<file path="config.mk">
export PLATFORM = ihp-sg13g2
export DESIGN_NAME = eth_tx_frame_scheduler
export DESIGN_NICKNAME = d
export VERILOG_FILES = /design/src/rtl/eth_pkg.sv /design/src/rtl/eth_tx_frame_scheduler_rr_arb2.sv /design/src/rtl/eth_tx_frame_scheduler.sv
export SDC_FILE = /design/constraint.sdc
export NUM_CORES = 1
export LEC_CHECK = 0
export BUFFER_PORTS_ARGS = -buffer_cell sg13g2_buf_2
export CAP_MARGIN = 20
export CELL_PAD_IN_SITES_DETAIL_PLACEMENT = 0
export CELL_PAD_IN_SITES_GLOBAL_PLACEMENT = 1
export CORE_MARGIN = 25
export CORE_UTILIZATION = 45
export CTS_CLUSTER_SIZE = 6
export DETAILED_ROUTE_END_ITERATION = 7
export PLACE_DENSITY = 0.79
export SYNTH_ARGS = -nofsm -noshare
export SYNTH_HDL_FRONTEND = slang
export SYNTH_HIERARCHICAL = 1
export SYNTH_SLANG_ARGS = --single-unit
</file>
<file path="constraint.sdc">
create_clock -name ETH_TX_CLK -period 2.2 [get_ports ETH_TX_CLK]
set_clock_uncertainty 0.15 [all_clocks]
set_input_delay 0.33 -clock ETH_TX_CLK [delete_from_list [all_inputs] [get_ports ETH_TX_CLK]]
set_output_delay 0.33 -clock ETH_TX_CLK [all_outputs]
set_load 0.01 [all_outputs]
</file>
<file path="src/rtl/eth_pkg.sv">
// Shared types and defaults for the Ethernet transmit frame scheduler.
package eth_pkg;

   typedef enum logic [1:0] {
      IDLE,
      START,
      WAIT,
      GAP
   } state_t;

   // 12 octets of inter-frame gap, sent as two nibbles each
   localparam int ETH_IFG_NIBBLES     = 24;
   localparam int ETH_TIMEOUT_DEFAULT = 4096;
   localparam int ETH_SEQ_W           = 16;

endpackage

</file>
<file path="src/rtl/eth_tx_frame_scheduler_rr_arb2.sv">
// Two-requester round-robin arbiter; a tie goes to the buffer not served last.
module rr_arb2 (
   input  logic       clk,
   input  logic       rst,
   input  logic [1:0] req,
   input  logic       advance,
   output logic       grant_idx,
   output logic       grant_valid
);

   logic last_served;

   always_comb begin
      grant_valid = |req;
      if (&req) grant_idx = ~last_served;
      else      grant_idx = req[1];
   end

   // Reset to 1 so buffer 0 wins the first tie
   always_ff @(posedge clk) begin
      if (rst)          last_served <= 1'b1;
      else if (advance) last_served <= grant_idx;
   end

endmodule

</file>
<file path="src/rtl/eth_tx_frame_scheduler.sv">
// Picks a ready frame buffer, starts the nibble transmitter, waits for finish
// or timeout, enforces the inter-frame gap and releases the buffer.
module eth_tx_frame_scheduler
   import eth_pkg::*;
#(
   parameter int IFG_CYCLES     = ETH_IFG_NIBBLES,
   parameter int TIMEOUT_CYCLES = ETH_TIMEOUT_DEFAULT,
   parameter int SEQ_W          = ETH_SEQ_W
) (
   input  logic             ETH_TX_CLK,
   input  logic             rst,
   input  logic             enable,
   input  logic [1:0]       buf_ready,
   output logic [1:0]       buf_release,
   output logic             buf_sel,
   output logic             tx_start,
   input  logic             tx_finish,
   output logic [SEQ_W-1:0] frame_seq,
   output logic             busy,
   output logic             timeout_err,
   input  logic             err_clr
);

   localparam int                TMR_W    = $clog2(TIMEOUT_CYCLES);
   localparam logic [TMR_W-1:0]  TMR_LAST = TMR_W'(TIMEOUT_CYCLES - 1);
   localparam logic [7:0]        IFG_LAST = 8'(IFG_CYCLES - 1);

   state_t           state, next_state;
   logic [TMR_W-1:0] wait_tmr;
   logic [7:0]       ifg_cnt;
   logic             grant_idx, grant_valid;
   logic             grant_take, timed_out;

   rr_arb2 u_arb (
      .clk         (ETH_TX_CLK),
      .rst         (rst),
      .req         (buf_ready),
      .advance     (grant_take),
      .grant_idx   (grant_idx),
      .grant_valid (grant_valid)
   );

   always_ff @(posedge ETH_TX_CLK) begin
      if (rst) state <= IDLE;
      else     state <= next_state;
   end

   // NOTE: every always_comb output gets a default first so no latch is inferred.
   always_comb begin
      next_state = state;
      grant_take = 1'b0;
      timed_out  = 1'b0;
      case (state)
         IDLE: begin
            if (enable && grant_valid) begin
               next_state = START;
               grant_take = 1'b1;
            end
         end
         START: next_state = WAIT;
         WAIT: begin
            // A finish on the last timer cycle still counts as a good frame
            if (tx_finish) begin
               next_state = GAP;
            end else if (wait_tmr == TMR_LAST) begin
               next_state = GAP;
               timed_out  = 1'b1;
            end
         end
         GAP: begin
            if (ifg_cnt == IFG_LAST) next_state = IDLE;
         end
         default: next_state = IDLE;
      endcase
   end

   // NOTE: sequential state uses non-blocking assignments only, so every
   // register samples the pre-edge values regardless of statement order.
   always_ff @(posedge ETH_TX_CLK) begin
      if (rst) begin
         tx_start    <= 1'b0;
         buf_release <= 2'b00;
         buf_sel     <= 1'b0;
         frame_seq   <= '0;
         busy        <= 1'b0;
         timeout_err <= 1'b0;
         wait_tmr    <= '0;
         ifg_cnt     <= '0;
      end else begin
         tx_start    <= grant_take;
         busy        <= (next_state != IDLE);
         buf_release <= 2'b00;

         if (grant_take) buf_sel <= grant_idx;

         if (state == START)     wait_tmr <= '0;
         else if (state == WAIT) wait_tmr <= wait_tmr + 1'b1;

         if (state == WAIT && next_state == GAP) begin
            buf_release <= buf_sel ? 2'b10 : 2'b01;
            frame_seq   <= frame_seq + 1'b1;
            ifg_cnt     <= '0;
         end else if (state == GAP) begin
            ifg_cnt <= ifg_cnt + 1'b1;
         end

         if (timed_out)    timeout_err <= 1'b1;
         else if (err_clr) timeout_err <= 1'b0;
      end
   end

endmodule

</file>
==> results.py <==
metrics = {
    "run": {
        "max_cap_viol_count": 0,
    },
    "power_and_ir_drop": {
        "p_sw_share_pct": 14.8,
        "p_leak_nw": 253,
        "p_per_area_nw_per_um2": 317,
        "p_int_mw": 1.29,
        "seq_power_share_pct": 74.1,
        "clkPwrFrac_pct": 22.0,
        "switchingPower_mw": 0.225,
        "ir_drop_v": 0.00472,
        "pwr-share-comb_pct": 3.8,
    },
    "die": {
        "fp-row-count": 24,
        "dieHeight_um": 145,
        "die_x_um": 145,
        "dieArea_um2": 21100,
        "core_um2": 8580,
        "taps": 0,
        "start_util_pct": 47.7,
        "ios": 29,
    },
    "critical_path": {
        "worstPathArrival_ns": 1.54,
        "endpoint_kind": "flip-flop",
        "path_cells": "nand4_1, nor4_2, nor2_2, buf_1, nor3_1, mux2_1",
        "critical_path_class": "reg -> reg",
        "worst_path_max_delay_cell": "nor4_2",
        "crit_required_ns": 2.17,
        "start_kind": "flip-flop",
        "crit_path_max_incr_delay_ns": 0.31,
        "cp_max_fo": 6,
        "rrSetupSlack_ns": 0.63,
    },
    "routing": {
        "metal4_length_um": 39,
        "wl_per_cell_um": 19.8,
        "wl_metal2_um": 3530,
        "drc_errors": 0,
        "drtPass1Iterations": 4,
        "drtAntennaViolNets": 0,
        "via_per_inst": 5.29,
        "top_layer_used": "Metal4",
        "routed_wl_um": 6280,
        "drt_iter0_markers": 118,
        "vias": 1676,
        "wl_metal3_um": 2720,
    },
    "sta": {
        "hold_viol": 0,
        "worst_slack_ns": 0.630,
        "drv_fanout": 0,
        "worst_slew_pin_slew_ns": 0.332,
        "fmax_mhz": 637,
        "setup_viol": 0,
        "finalCritPeriodShare_pct": 71.4,
        "fin_crit_ns": 1.57,
        "slew-limit-headroom_pct": 86.8,
        "rsz0062_at_grt": "false",
        "finalMaxSlewViolations": 0,
        "fin_hold_ws_ns": 0.106,
        "fin_setup_tns_ns": 0,
    },
    "cts": {
        "postCtsHoldBufs": 0,
        "cts_resized": 0,
        "tritoncts": "done",
        "clockRootBuffer": "buf_4",
        "clk_pin_slew_ns": 0.05,
        "clock_latency_ns": 0.23,
        "htree_levels": 3,
        "cts_buffers": 9,
        "clock_path_buffers": 2,
        "cts_sinks": 45,
        "post-cts-setup-buffers": 0,
    },
    "grt": {
        "grt_use_total_pct": 4.33,
        "grt_pass1_wl_um": 10400,
        "antenna_found_initial": 0,
        "grt_max_degree": 9,
        "first_global_vias": 1759,
        "overflow": 0,
    },
    "synthesis": {
        "synth.cell_area_um2": 4090,
        "syn_inst": 233,
        "synthTopCellsByArea": "dfrbpq_1 (54%), nor2_1 (5.9%), xor2_1 (5.7%), a21oi_1 (3.1%), o21ai_1 (3.1%)",
        "ys_ff_latch": 45,
        "syn_avg_cell_area_um2": 17.6,
        "synth-warning-count": 4,
        "netlist-cell-type-count": 35,
        "synth_top_area_share_pct": 53.9,
        "yosysSeqAreaShare_pct": 53.9,
        "yosysTopAreaCell": "dfrbpq_1",
    },
    "placed_design": {
        "portBuffers": 28,
        "dp_cells": 305,
        "place.gp.congestion": 0.461,
        "place_ws_ns": 0.615,
        "dp_hpwl_um": 4870,
    },
    "layout": {
        "drive_gt1_share_pct": 16.1,
        "final_nets": 323,
        "antenna-diode-count": 0,
        "final_cells": 317,
        "areaGrowthSynthToFinish_pct": 17.1,
        "fillers": 482,
    },
    "status": {
        "status": "completed",
    },
    "worst_hold_path": {
        "hp-class": "in -> reg",
    },
}
==> power by group through the flow <==
stage	logic [mW]	registers [mW]	clock network, mW
final	0.0584	1.13	0.335
after detailed placement	0.0589	1.14	0
after global routing	0.0681	1.12	0.384
after global placement	0.0586	1.14	0
after floorplan	0.0389	1.14	0
after CTS	0.0591	1.13	0.349
==> Yosys cell counts, drive strengths merged <==
| cell | number |
|---|---|
| nor2b | 3 |
| xor2 | 16 |
| a21oi | 15 |
| nand3b | 2 |
| nand4 | 11 |
| nor4 | 4 |
| a22oi | 1 |
| and3 | 1 |
| o21ai | 14 |
| dfrbpq | 45 |
| or3 | 9 |
| nor2 | 34 |
| inv | 9 |
| xnor2 | 8 |
| tiehi | 2 |
| nor3 | 7 |
| and4 | 1 |
| mux2 | 2 |
| nand2b | 3 |
| a21o | 2 |
| and2 | 7 |
| buf | 7 |
| or2 | 3 |
| nand2 | 18 |
| nand3 | 9 |
==> state kept, by name, summed over array words and instances, names as in the netlist <==
| name | flops |
|---|---|
| buf_release | 2 |
| state | 2 |
| ifg_cnt | 8 |
| timeout_err | 1 |
| buf_sel | 1 |
| frame_seq | 16 |
| busy | 1 |
| u_arb/last_served | 1 |
| tx_start | 1 |
| wait_tmr | 12 |
==> final timing paths <==
kind          startpoint  depth (start not counted)              to
max reg2reg  wait_tmr[9]                          6   frame_seq[14]
min reg2reg      buf_sel                          1  buf_release[0]
max          wait_tmr[9]                          6   frame_seq[14]
min                  rst                          2         buf_sel
==> layer usage <==
metal | vias to the layer above | global-route usage, %
Metal1 | 946 | -
Metal2 | 719 | 11.5
Metal3 | 11 | 6.37
Metal4 | 0 | 0
Metal5 | - | 0
==> through the flow <==
step,power (mW),utilization [%],cell area [um2]
2_1_floorplan,1.18,-,4400
3_3_place_gp,1.20,54.1,4640
3_5_place_dp,1.20,54.1,4640
4_1_cts,1.53,55.8,4790
5_1_grt,1.58,55.8,4790
6_report,1.52,55.8,4790
==> cell usage in the layout (no fill, tap or decap), types with 5 or more instances in the layout <==
| cell | n |
|---|---|
| a21oi_1 | 14 |
| and2_1 | 7 |
| buf_1 | 8 |
| buf_2 | 28 |
| buf_4 | 9 |
| dfrbpq_1 | 45 |
| inv_1 | 11 |
| nand2_1 | 17 |
| nand3_1 | 9 |
| nand4_1 | 11 |
| nor2_1 | 33 |
| nor3_1 | 6 |
| o21ai_1 | 14 |
| or3_1 | 5 |
| tiehi | 45 |
| xnor2_1 | 8 |
| xor2_1 | 16 |
==> logic make-up after synthesis <==
family,count (synthesis),synth area share (%)
flip-flops,45,53.9
buffers and inverters,16,3.02
multiplexers,2,0.887
other,2,0.355
AND/OR/NAND/NOR,112,25.9
XOR/XNOR,24,8.51
AO/OA/AOI/OAI,32,7.45
==> area by class of cell <==
type	instances	area (um2)	share of cell area (%)
clock buffers	9	131	2.73
tie cells	45	327	6.82
multi-input cells	170	1750	36.5
repair buffers	36	312	6.52
flip-flops and latches	45	2200	46.0
clock inverters	3	16.3	0.341
inverters	9	50.8	1.06
==> worst max-delay path, delay by kind of cell, from the launching register on <==
family | cells | cell delay (ns)
DFF | 1 | 0.22
buffers and inverters | 1 | 0.13
muxes | 1 | 0.18
and+or+nand+nor | 4 | 0.78
Note: power is estimated with default switching activity, not from simulation.
